### src/rtl/seq_divider.sv
// Iterative restoring divider: one quotient bit per cycle, signed or unsigned,
// valid/ready handshake on operand and result sides.
module seq_divider #(
  parameter int WIDTH = 32
) (
  input  logic             clk,
  input  logic             resetn,
  input  logic             in_valid,
  output logic             in_ready,
  input  logic [WIDTH-1:0] dividend,
  input  logic [WIDTH-1:0] divisor,
  input  logic             is_signed,
  output logic             out_valid,
  input  logic             out_ready,
  output logic [WIDTH-1:0] quotient,
  output logic [WIDTH-1:0] remainder,
  output logic             div_by_zero
);

  localparam int CNT_W = $clog2(WIDTH + 1);

  typedef enum logic [1:0] {IDLE, CALC, DONE} state_t;

  state_t             state;
  logic [WIDTH-1:0]   dvd_raw;
  logic [WIDTH-1:0]   dvs_mag;
  logic [WIDTH-1:0]   dq;
  logic [WIDTH-1:0]   pr;
  logic               q_neg;
  logic               r_neg;
  logic [CNT_W-1:0]   cnt;
  logic [WIDTH:0]     shifted;
  logic [WIDTH+1:0]   trial;

  function automatic logic [WIDTH-1:0] mag(input logic [WIDTH-1:0] x, input logic sgn);
    logic signed [WIDTH-1:0] sx;
    sx = x;
    return (sgn && sx < 0) ? -x : x;
  endfunction

  function automatic logic [WIDTH-1:0] neg_if(input logic [WIDTH-1:0] x, input logic neg);
    return neg ? -x : x;
  endfunction

  // Trial is two bits wider than the divisor so an unsigned divisor with its
  // MSB set still yields a trustworthy borrow bit.
  assign shifted = {pr, dq[WIDTH-1]};
  assign trial   = {1'b0, shifted} - {2'b00, dvs_mag};

  always_ff @(posedge clk) begin
    if (!resetn) begin
      state       <= IDLE;
      in_ready    <= 1'b0;
      out_valid   <= 1'b0;
      div_by_zero <= 1'b0;
      quotient    <= '0;
      remainder   <= '0;
    end else begin
      case (state)
        IDLE: begin
          if (in_valid && in_ready) begin
            in_ready <= 1'b0;
            dvd_raw  <= dividend;
            dvs_mag  <= mag(divisor, is_signed);
            dq       <= mag(dividend, is_signed);
            pr       <= '0;
            q_neg    <= is_signed && (dividend[WIDTH-1] ^ divisor[WIDTH-1]);
            r_neg    <= is_signed && dividend[WIDTH-1];
            cnt      <= CNT_W'(WIDTH);
            state    <= (divisor == '0) ? DONE : CALC;
          end else begin
            in_ready <= 1'b1;
          end
        end
        CALC: begin
          if (cnt != '0) begin
            cnt <= cnt - 1'b1;
            if (!trial[WIDTH+1]) begin
              pr <= trial[WIDTH-1:0];
              dq <= {dq[WIDTH-2:0], 1'b1};
            end else begin
              pr <= shifted[WIDTH-1:0];
              dq <= {dq[WIDTH-2:0], 1'b0};
            end
          end else begin
            quotient    <= neg_if(dq, q_neg);
            remainder   <= neg_if(pr, r_neg);
            div_by_zero <= 1'b0;
            out_valid   <= 1'b1;
            state       <= DONE;
          end
        end
        DONE: begin
          // Entered with out_valid low only on the divide-by-zero path.
          if (!out_valid) begin
            quotient    <= '1;
            remainder   <= dvd_raw;
            div_by_zero <= 1'b1;
            out_valid   <= 1'b1;
          end else if (out_ready) begin
            out_valid <= 1'b0;
            in_ready  <= 1'b1;
            state     <= IDLE;
          end
        end
        default: state <= IDLE;
      endcase
    end
  end

endmodule

### config.mk
export PLATFORM = asap7
export DESIGN_NAME = seq_divider
export DESIGN_NICKNAME = d
export VERILOG_FILES = /design/src/rtl/seq_divider.sv
export SDC_FILE = /design/constraint.sdc
export NUM_CORES = 1
export LEC_CHECK = 0
export BUFFER_PORTS_ARGS = -buffer_cell BUFx2_ASAP7_75t_R
export CAP_MARGIN = 20
export CORE_MARGIN = 1.2
export CORE_UTILIZATION = 40
export CORNER = TC
export CTS_CLUSTER_SIZE = 25
export DETAILED_ROUTE_END_ITERATION = 8
export GPL_TIMING_DRIVEN = 0
export PLACE_DENSITY = 0.65
export SLEW_MARGIN = 20
export SYNTH_ARGS = -nofsm -noshare
export SYNTH_HDL_FRONTEND = slang
export SYNTH_SLANG_ARGS = --single-unit
### constraint.sdc
# times in ps, capacitances in fF
create_clock -name clk -period 1491 [get_ports clk]
set_input_delay 298.2 -clock clk [delete_from_list [all_inputs] [get_ports clk]]
set_output_delay 298.2 -clock clk [all_outputs]
set_load 5 [all_outputs]
# Yosys cells after proc, flatten, opt, wreduce, memory -nomap -nowiden
# Cells that the tools add are included.
dict set report classes {
  n_addsub 6
  mul 0
  div 0
  order_cmp 2
  n_eq_ne 8
  shift 0
  n_mux 38
  bitwise_logic 1
  reduce_logical 17
}
# cell n
set op_table {}
lappend op_table {{32-bit 2-to-1 mux} 13}
lappend op_table {{32-bit case mux with 2 select lines} 4}
lappend op_table {{32-bit negator} 4}
lappend op_table {{32-bit by 1-bit < comparator with 1-bit output (second input constant)} 2}
lappend op_table {{33-bit by 32-bit subtractor with 34-bit output} 1}
lappend op_table {{32-bit zero test} 1}
lappend op_table {{6-bit 2-to-1 mux} 2}
lappend op_table {{2-bit != test (second input constant)} 6}
lappend op_table {{6-bit case mux with 2 select lines} 1}
lappend op_table {{2-bit 2-to-1 mux} 5}
lappend op_table {{1-bit 2-to-1 mux} 9}
lappend op_table {{3-bit AND reduction} 3}
lappend op_table {{4-bit AND reduction} 2}
lappend op_table {{1-bit case mux with 2 select lines} 3}
lappend op_table {{2-bit case mux with 3 select lines} 1}
lappend op_table {{2-bit nonzero test} 3}
lappend op_table {{6-bit nonzero test} 1}
lappend op_table {{6-bit by 1-bit subtractor with 6-bit output (second input constant)} 1}
lappend op_table {{1-bit logical AND} 5}
lappend op_table {{2-bit by 1-bit equality test with 1-bit output (second input constant)} 1}
lappend op_table {{2-bit equality test (second input constant)} 1}
lappend op_table {{2-bit zero test} 1}
lappend op_table {{2-bit AND reduction} 1}
lappend op_table {{1-bit bitwise XOR} 1}
dict set report word_totals {
  regBits 205
  latch_bits 0
  ramBits 0
  rom_bits 0
  input_bits 69
  output_inout_bits 67
  wordCells 85
  mem_count 0
}

# Longest topological paths before layout
# Gate-level depths: netlist (run 1).
dict set report depth {
  depth_word 5
  depth_mapped 12
  ltp_nobuf 12
}

# Least setup slack after synthesis (run 1)
# OpenSTA, ideal clock, no wires.
dict set report synth_timing {
  path_type {in2reg}
  from {input port divisor[4]}
  to {register state[1]}
  setup_ps 21.5
  arrival_ps 704.1
  required_ps 1469.5
  setup_slack_ps 765.4
  path_stages 10
  path_buffers 0
  cell_sequence {OR5x1 -> OR3x1 -> OR3x1 -> OR3x1 -> OR5x1 -> OR4x1 -> OR3x1 -> OR3x1 -> AO221x1 -> AOI21x1}
}
dict set report synth_via {
  elab_chain_len 4
}
# item line_no
set synth_lines {}
lappend synth_lines {{from (decl)} 11} ;# input logic [WIDTH-1:0] divisor,
lappend synth_lines {{32-bit zero test} 70} ;# state <= (divisor == '0) ? DONE : CALC;
lappend synth_lines {{2-bit 2-to-1 mux} 70}
lappend synth_lines {{2-bit 2-to-1 mux} 61} ;# if (in_valid && in_ready) begin
lappend synth_lines {{2-bit case mux with 3 select lines} 59} ;# case (state)
lappend synth_lines {{to (signal assigned)} 70}
lappend synth_lines {{to (decl)} 24} ;# state_t state;
# No other way between the ends. The select of a mux whose other input is x is not followed.
# A chain may end at the register's enable or synchronous reset.

# Worst setup path in the final report (run 1)
dict set report layout_timing {
  from {input port divisor[3]}
  to {register state[1]}
}
# The elaborated chain is that of the path after synthesis.

==> flow_summary_export.csv, run 1 <==
group,metric,value,unit
detailed_routing,drt_iter0_drc,385,
die,die_w,24.6,um
synth,synth.distinct_cells,33,
synth,synth_async_sr_flop_share,0,%
detailed_routing,ant_nets,0,
synth,syn-cell-area,198,sq um
clock_network,cts.sinks,205,
place,dpl_worst_slack,697,ps
die,initial_core_util,40.8,%
layout,layout-drive-gt1-share,41.7,%
timing,slew_headroom,58.5,%
timing,finalClockSkew,8.24,ps
power_and_ir_drop,p_int,644,uW
worst_setup_path,critPathRequiredTime,1558,ps
detailed_routing,vias,14930,
timing,worstMarginPinSlew,133,ps
clock_network,cts_max_level,1,
place,hpwl,4.07,mm
power_and_ir_drop,ir_worst_vdd,1.64,mV
detailed_routing,detail_route.wl_per_cell,2.66,um
synth,synth_most_common_cell,"DFFHQNx1",
clock_network,clock_path_buffers,3,
power_and_ir_drop,clkPwrFrac,13.6,%
timing,slew_viol_final,0,
detailed_routing,firstDrtPassIters,4,
synth,yosysWarnings,1,
die,rows,81,
layout,num_antenna_cells,0,
detailed_routing,drc,0,
timing,tns,0,ps
synth,syn_inst,1575,
clock_network,ctsHoldBuffers,0,
global_routing,grt_pass1_vias,13190,
power_and_ir_drop,pwr_density_cell,4780,nW/um^2
clock_network,clk_pin_slew_worst_paths,19,ps
clock_network,clock_latency,84,ps
power_and_ir_drop,p_leak,0.203,uW
synth,synthFlopType,"DFFHQNx1",
synth,synthAdderAreaFrac,1.10,%
global_routing,grt_pass1_wl,7.38,mm
synth,synth_comb_area_leader,"compound AO/OA/AOI/OAI gates",
power_and_ir_drop,p_sw,398,uW
clock_network,cts_tree,"built",
worst_setup_path,worstSetupStartpointType,"input port",
layout,nets,1794,
synth,ys_ff_latch,205,
clock_network,root_buffer,"BUFx8",
global_routing,grt_max_degree,24,
status,status,"finished clean",
synth,synth_area_leader_cell,"DFFHQNx1",
timing,period_share,47.4,%
timing,setup_violations,0,
power_and_ir_drop,p_sw_share,38.2,%
timing,setup_slack,784,ps
worst_setup_path,path_class,"in -> reg",
timing,clock.fmax,1410,MHz
synth,yosys.area_share.simple,20.0,%
synth,syn-num-nets,1645,
synth,seq_area_frac_synth,30.3,%
die,core_area,484,sq um
synth,synthTopCellsByCount,"205 x DFFHQNx1, 187 x AO21x1, 141 x INVx1, 117 x XNOR2x2",
worst_setup_path,worstPathArrival,774,ps
clock_network,cts_inserted_buffers,14,
global_routing,grt_overflow,0,
synth,synth_xor_area_share,13.3,%
die,ios,136,
worst_setup_path,crit_fanout,7,
worst_setup_path,crit_start,"divisor[3]",
layout,syn2layout_area_growth,10.3,%
timing,hold_viol_final,0,
global_routing,grt_usage,9.60,%
clock_network,postCtsSetupBuffers,0,
worst_setup_path,crit_path_end,"state[1]$_SDFFE_PN0P_",
worst_setup_path,cp-end-kind,"flop",
timing,rsz0062_at_grt,"no",
worst_setup_path,timing.rr.end,"remainder[31]$_SDFFE_PN0P_",
detailed_routing,drt-total-wl,5.04,mm
flow_run,maxCapViolations,0,
worst_setup_path,r2r_cells,11,
power_and_ir_drop,pwr-share-seq,32.1,%
worst_hold_path,hold_path.class,"reg -> reg",
place,gp_congestion,0.581,
synth,postSynthAreaPerCell,0.125,sq um
worst_setup_path,reg2reg_from,"pr[2]$_SDFFCE_PN0P_",
worst_setup_path,reg2reg_slack,988,ps
layout,fin_util,45.0,%
layout,stdcell_area,218,sq um
detailed_routing,post_drt_via_cell_ratio,7.88,
die,die_area,606,sq um
synth,synth_compound_area_share,28.3,%
place,dpl_cell_area,212,sq um
power_and_ir_drop,pwr-share-comb,54.3,%
die,die_y,24.6,um
timing,fin_crit,707,ps
synth,synthTopCellsByArea,"DFFHQNx1 30%, XNOR2x2 9.5%, AO21x1 8.3%",
clock_network,ctsResizeCount,0,
place,io_buffers,133,
synth,synth_top_area_share,30.3,%
worst min-delay path by stage:
stage                          from                   end  slack (ps)  cells past startpoint
2_1_floorplan  cnt[5]$_SDFFCE_PN1P_  cnt[5]$_SDFFCE_PN1P_          50                      1
3_3_place_gp   cnt[5]$_SDFFCE_PN1P_  cnt[5]$_SDFFCE_PN1P_          51                      1
3_5_place_dp   cnt[5]$_SDFFCE_PN1P_  cnt[5]$_SDFFCE_PN1P_          52                      1
4_1_cts        cnt[5]$_SDFFCE_PN1P_  cnt[5]$_SDFFCE_PN1P_          52                      1
5_1_grt        cnt[5]$_SDFFCE_PN1P_  cnt[5]$_SDFFCE_PN1P_          54                      1
6_report       cnt[5]$_SDFFCE_PN1P_  cnt[5]$_SDFFCE_PN1P_          53                      1
stage by stage:
stage | instances | power, uW | hold slack, ps
after global placement | 1870 | 897 | 51.1
after detailed placement | 1870 | 902 | 52.2
after floorplan | 1575 | 827 | 49.9
final | 1894 | 1040 | 52.5
after global routing | 1894 | 1070 | 54.0
after CTS | 1894 | 1040 | 52.2
cells in the final DEF (no fill, tap or decap), drive strengths merged, types with 52 or more instances in the layout:
master and count:
INV 144, AND2 107, XNOR2 117, NAND2 52, OR3 73, AO21 187
AND3 79, NOR2 59, OA21 92, DFFHQN 205, BUF 261
final cells by class:
cell class / count / area [sq um]
fillers: 2474 / 266
multi-input cells: 1122 / 124
flip-flops and latches: 205 / 59.8
repair buffers: 133 / 9.70
plain buffers: 107 / 7.80
inverters: 141 / 6.17
clock buffers: 21 / 5.61
well taps: 162 / 4.72
clock inverters: 3 / 0.277
routing by layer:
metal,wire length [um],GRT usage (%),up-vias
M2,1930,21.9,8311
M7,0,0,-
M5,168,2.02,0
M1,-,-,5751
M3,2500,20.5,761
M4,436,1.89,107
M6,0,0,0
state kept, by name, summed over array words and instances (netlist names):
| name | count |
|---|---|
| dvd_raw | 32 |
| dq | 32 |
| out_valid | 1 |
| quotient | 32 |
| in_ready | 1 |
| pr | 32 |
| q_neg | 1 |
| div_by_zero | 1 |
| r_neg | 1 |
| dvs_mag | 32 |
| remainder | 32 |
| cnt | 6 |
| state | 2 |
cells by family after synthesis:
family / after synthesis
compound gates: 509
simple gates: 433
buf+inv: 248
flops: 205
xor+xnor: 164
fa+ha+maj: 16
worst max-delay path, cell delays in order:
cell and delay (ps):
BUFx2 21, OR5x1 59, OR3x1 43, OR3x1 50, OR3x1 44, OR5x1 63
OR4x1 50, OR3x1 46, OR3x1 45, AO221x1 37, AOI21x1 13
power groups by stage:
stage | logic [uW] | clock network [uW] | registers [uW]
after detailed placement | 562 | 0 | 340
after CTS | 563 | 142 | 334
after floorplan | 497 | 0 | 329
after global routing | 589 | 147 | 338
final | 566 | 142 | 334
after global placement | 558 | 0 | 339
(Power assumes the default switching activity.)
==> run 2, diff against run 1 <==
Settings changed: PLACE_DENSITY 0.65 to 0.67.
Clock period 1491 ps to 570 ps, I/O delays scaled along.
==> run 2 against run 1 <==
Net effect:
- critical path depth unchanged
- cell count about the same
- sequential power increased to 2.6 times the previous value
- non-clock buffer count unchanged
- clock-buffer cell count increased by 2
- critical path type unchanged
- critical endpoint unchanged
- setup slack got worse by 740 ps
==> flow_summary_export.csv, run 2 (synthesized netlist as in run 1, its figures left out) <==
group,metric,value,unit
clock_network,ctsHoldBuffers,0,
timing,slew_viol_final,0,
worst_setup_path,crit_chain,"BUFx2 -> OR5x1 -> OR3x1 -> OR3x1 -> OR3x1 -> OR5x1 -> OR4x1 -> OR3x1 -> OR3x1 -> AO221x1 -> AOI21x1",
clock_network,cts_max_level,1,
worst_hold_path,hold_path.class,"reg -> reg",
worst_setup_path,path_class,"in -> reg",
die,initial_core_util,40.8,%
die,die_y,24.6,um
detailed_routing,drt_iter0_drc,396,
global_routing,grt_max_degree,22,
worst_setup_path,worstPathArrival,593,ps
timing,rsz0062_at_grt,"no",
worst_setup_path,timing.critical_path.mode_cell,"OR3x1",
place,gp_congestion,0.585,
timing,worstMarginPinSlew,140,ps
layout,nets,1794,
timing,slew_headroom,56.3,%
die,die_area,606,sq um
power_and_ir_drop,pwr_density_cell,12400,nW/um^2
timing,whs,52.2,ps
layout,layout-drive-gt1-share,41.7,%
layout,syn2layout_area_growth,10.1,%
place,dp.cells,1870,
worst_setup_path,crit_fanout,7,
layout,final_cell_mix,"243 x BUFx2, 205 x DFFHQNx1, 187 x AO21x1",
clock_network,cts.sinks,205,
clock_network,clock_path_buffers,3,
layout,final_cells,1893,
global_routing,grt_pass1_vias,13221,
power_and_ir_drop,p_leak,0.202,uW
clock_network,postCtsSetupBuffers,0,
detailed_routing,post_drt_via_cell_ratio,7.88,
place,hpwl,4.05,mm
worst_setup_path,cp_top_family,"simple AND/OR/NAND/NOR gates",
die,die_w,24.6,um
layout,num_antenna_cells,0,
die,ios,136,
detailed_routing,drc,0,
worst_setup_path,worstSetupStartpointType,"input port",
status,status,"finished clean",
layout,fin_util,44.9,%
timing,hold_viol_final,0,
detailed_routing,drt-total-wl,5.00,mm
worst_setup_path,slowest_stage,"OR5x1",
clock_network,clock_latency,84,ps
detailed_routing,ant_nets,0,
worst_setup_path,crit_buf_inv,1,
worst_setup_path,cp-end-kind,"flop",
clock_network,ctsResizeCount,0,
global_routing,grt_usage,9.59,%
layout,nFillCells,2432,
detailed_routing,vias,14923,
detailed_routing,firstDrtPassIters,4,
worst_setup_path,max_stage_delay,63,ps
clock_network,cts_tree,"built",
clock_network,clk_pin_slew_worst_paths,18,ps
clock_network,root_buffer,"BUFx8",
global_routing,grt_overflow,0,
power_and_ir_drop,total_power,2700,uW
timing,period_share,92.5,%
layout,final_common_cell,"BUFx2",
die,rows,81,
timing,finalClockSkew,8.44,ps
clock_network,cts_inserted_buffers,14,
timing,setup_violations,0,
global_routing,grt_pass1_wl,7.41,mm
power_and_ir_drop,ir_worst_vdd,3.54,mV
place,io_buffers,133,
detailed_routing,detail_route.wl_per_cell,2.64,um
timing,clock.fmax,1900,MHz
timing,fin_crit,527,ps
flow_run,maxCapViolations,0,
die,core_area,484,sq um
worst_setup_path,critPathRequiredTime,636,ps
-- run 2: changes by cell type in the layout (fill, tap and decap cells not counted), sizes merged --
cell / change
BUF: +2
INV: -3
-- run 2: power breakdown --
group          leakage, uW  switching, uW  internal, uW
logic                0.147            710           767
registers           0.0460            166           708
clock network      0.00832            156           198
-- run 2: worst paths after layout --
kind,from,depth (start not counted),endpoint,slack (ps)
max reg2reg,pr[1]$_SDFFCE_PN0P_,11,remainder[31]$_SDFFE_PN0P_,60
max,divisor[3],11,state[1]$_SDFFE_PN0P_,43
min,cnt[5]$_SDFFCE_PN1P_,1,cnt[5]$_SDFFCE_PN1P_,52
min reg2reg,cnt[5]$_SDFFCE_PN1P_,1,cnt[5]$_SDFFCE_PN1P_,52
-- run 2: per-stage QoR --
stage / setup TNS [ps] / cell area, sq um / setup WS [ps]
2_1_floorplan: 0 / 198 / 28.6
3_3_place_gp: -40.2 / 212 / -36.1
3_5_place_dp: -59.9 / 212 / -42.9
4_1_cts: 0 / 217 / 45.2
5_1_grt: 0 / 217 / 39.1
6_report: 0 / 217 / 42.7
-- run 2: per-layer routing --
metal	track usage, %	wire length [um]
M4	2.01	481
M7	0	0
M3	20.2	2440
M5	2.32	186
M6	0	0
M2	21.9	1890
-- run 2: layout make-up --
cell class,instances,area (sq um),share of cell area [%]
buffer,107,7.80,3.59
clock buffer,23,5.50,2.53
inverter,141,6.17,2.84
multi-input combinational,1122,124,56.9
sequential,205,59.8,27.5
tap,162,4.72,2.17
timing repair buffer,133,9.70,4.46
-- run 2: worst reg2reg max path, stage delays in order (launching register included) --
cell      delay (ps)
DFFHQNx1          49
BUFx2             34
AND5x1            58
AND4x1            57
AND5x1            68
AND5x1            61
AND3x1            44
AND2x2            28
AO21x1            20
XOR2x2            28
AO21x1            21
OA211x2           35
==> run 3, diff against run 2 <==
Settings changed: CORE_UTILIZATION 40 to 55, PLACE_DENSITY 0.67 to 0.85.
==> run 3 against run 2 <==
Net effect:
- non-clock buffer count stayed put
- routed wire length is 5.1% lower
- sequential power hardly changed
- largest power group unchanged
- sequential cell count stayed put
- clock power is 3% lower
- critical path depth stayed put
- die area is 25% lower
- clock skew is 0.78 ps higher
- core utilization is 17 points higher
- via count is 1.5% higher
- first-iteration DRC count is 8.8% lower
- power is 0.21% lower
==> flow_summary_export.csv, run 3 (synthesized netlist as in run 1, its figures left out) <==
group,metric,value,unit
timing,clock.fmax,1970,MHz
power_and_ir_drop,ir_worst_vdd,4.28,mV
place,io_buffers,133,
global_routing,grt_pass1_vias,13589,
layout,num_antenna_cells,0,
global_routing,grt_overflow,0,
power_and_ir_drop,p_sw,1030,uW
worst_setup_path,crit_fanout,7,
clock_network,cts_max_level,1,
power_and_ir_drop,pwr-share-comb,54.7,%
detailed_routing,wl_m4,569,um
detailed_routing,detail_route.wl_per_cell,2.51,um
timing,slew_viol_final,0,
layout,final_cell_mix,"246 x BUFx2, 205 x DFFHQNx1, 187 x AO21x1",
layout,stdcell_area,217,sq um
timing,slew_headroom,60.7,%
clock_network,cts.sinks,205,
timing,finalClockSkew,9.22,ps
detailed_routing,drt-total-wl,4.75,mm
power_and_ir_drop,clkPwrFrac,12.8,%
detailed_routing,drt_iter0_drc,361,
worst_setup_path,cp_top_family,"simple AND/OR/NAND/NOR gates",
worst_setup_path,crit_buf_inv,1,
die,ios,136,
worst_hold_path,hold_path.class,"in -> reg",
worst_setup_path,timing.rr.end,"remainder[31]$_SDFFE_PN0P_",
worst_setup_path,path_class,"in -> reg",
layout,syn2layout_area_growth,10.0,%
worst_setup_path,cp.depth,11,
worst_setup_path,reg2reg_from,"pr[2]$_SDFFCE_PN0P_",
die,die_y,21.4,um
timing,worstMarginPinSlew,126,ps
detailed_routing,post_drt_via_cell_ratio,8.02,
worst_setup_path,r2r_cells,11,
layout,fin_util,61.7,%
clock_network,ctsHoldBuffers,0,
worst_setup_path,max_stage_delay,64,ps
clock_network,cts_tree,"built",
timing,rsz0062_at_grt,"no",
die,die_area,456,sq um
status,status,"finished clean",
detailed_routing,m2_length,1.56,mm
power_and_ir_drop,pwr_density_cell,12400,nW/um^2
place,dpl_cell_area,211,sq um
timing,setup_violations,0,
place,hpwl,3.81,mm
detailed_routing,firstDrtPassIters,4,
die,rows,69,
layout,nets,1807,
clock_network,ctsResizeCount,0,
worst_setup_path,reg2reg_slack,64,ps
detailed_routing,drc,0,
power_and_ir_drop,p_sw_share,38.3,%
worst_setup_path,slowest_stage,"OR5x1",
worst_setup_path,timing.critical_path.mode_cell,"OR3x1",
flow_run,maxCapViolations,0,
clock_network,clock_latency,101,ps
clock_network,postCtsSetupBuffers,0,
worst_setup_path,crit_start,"divisor[3]",
clock_network,cts_inserted_buffers,27,
worst_setup_path,critPathRequiredTime,653,ps
worst_setup_path,crit_path_end,"state[1]$_SDFFE_PN0P_",
global_routing,grt_usage,12.1,%
global_routing,grt_pass1_wl,7.11,mm
worst_setup_path,crit_chain,"BUFx2 -> OR5x1 -> OR3x1 -> OR3x1 -> OR3x1 -> OR5x1 -> OR4x1 -> OR3x1 -> OR3x1 -> AO221x1 -> AOI21x1",
timing,period_share,89.0,%
layout,final_common_cell,"BUFx2",
timing,fin_crit,508,ps
die,initial_core_util,56.1,%
global_routing,grt_max_degree,14,
clock_network,root_buffer,"BUFx4",
timing,hold_viol_final,0,
clock_network,clk_pin_slew_worst_paths,16,ps
power_and_ir_drop,pwr-share-seq,32.5,%
detailed_routing,vias,15145,
power_and_ir_drop,p_leak,0.201,uW
power_and_ir_drop,p_int,1670,uW
detailed_routing,ant_nets,0,
die,die_w,21.4,um
clock_network,clock_path_buffers,3,
worst_setup_path,worstSetupStartpointType,"input port",
detailed_routing,dr_wl_m3,2.44,mm
layout,layout-drive-gt1-share,42.3,%
worst_setup_path,worstPathArrival,591,ps
worst_setup_path,cp-end-kind,"flop",
place,gp_congestion,0.595,
die,core_area,352,sq um
-- run 3: changes by cell type in the layout (fill, tap and decap cells not counted), sizes merged --
cell	change
BUF	+19
INV	+1
-- run 3: power groups by stage --
| stage | logic (uW) | registers, uW | clock network, uW |
|---|---|---|---|
| after floorplan | 1300 | 861 | 0 |
| after CTS | 1460 | 873 | 344 |
| after global routing | 1530 | 885 | 359 |
| after global placement | 1440 | 884 | 0 |
| after detailed placement | 1460 | 887 | 0 |
| final | 1480 | 876 | 345 |
-- run 3: per-layer routing --
| metal | vias up | global-route usage (%) |
|---|---|---|
| M1 | 5783 | - |
| M2 | 8188 | 26.2 |
| M3 | 1023 | 26.9 |
| M4 | 149 | 2.26 |
| M5 | 2 | 2.84 |
| M6 | 0 | 0 |
| M7 | - | 0 |
-- run 3: how the worst min path moves through the flow --
| stage | cells past startpoint | start | endpoint |
|---|---|---|---|
| global placement | 1 | cnt[5]$_SDFFCE_PN1P_ | cnt[5]$_SDFFCE_PN1P_ |
| detailed placement | 1 | cnt[5]$_SDFFCE_PN1P_ | cnt[5]$_SDFFCE_PN1P_ |
| floorplan | 1 | cnt[5]$_SDFFCE_PN1P_ | cnt[5]$_SDFFCE_PN1P_ |
| finish | 2 | dividend[26] | dvd_raw[26]$_DFFE_PP_ |
| CTS | 2 | dividend[24] | dvd_raw[24]$_DFFE_PP_ |
| global route | 2 | dividend[26] | dvd_raw[26]$_DFFE_PP_ |
-- run 3: worst reg2reg max path: stages (launching register included) --
cell and delay [ps]:
DFFHQNx1 50, BUFx2 34, AND5x1 58, AND4x1 56, AND5x1 68, AND5x1 61
AND3x1 42, AND2x2 27, AO21x1 19, XOR2x2 28, AO21x1 20, OA211x2 35
-- run 3: metrics by stage --
| stage | total power [uW] | setup slack, ps | instances | hold slack, ps | TNS, ps |
|---|---|---|---|---|---|
| final | 2700 | 62.5 | 1889 | 39.1 | 0 |
| after detailed placement | 2350 | -40.7 | 1846 | 52.6 | -52.0 |
| after CTS | 2680 | 64.5 | 1889 | 38.1 | 0 |
| after global placement | 2320 | -35.7 | 1846 | 51.1 | -38.2 |
| after global routing | 2770 | 51.7 | 1889 | 35.7 | 0 |
| after floorplan | 2160 | 28.6 | 1575 | 49.9 | 0 |
-- run 3: cell type report --
cell class	instances	area (sq um)
fillers	1798	135
multi-input cells	1122	124
flip-flops and latches	205	59.8
repair buffers	133	9.70
plain buffers	107	7.80
inverters	141	6.17
clock buffers	42	5.99
well taps	138	4.02
clock inverters	1	0.0729
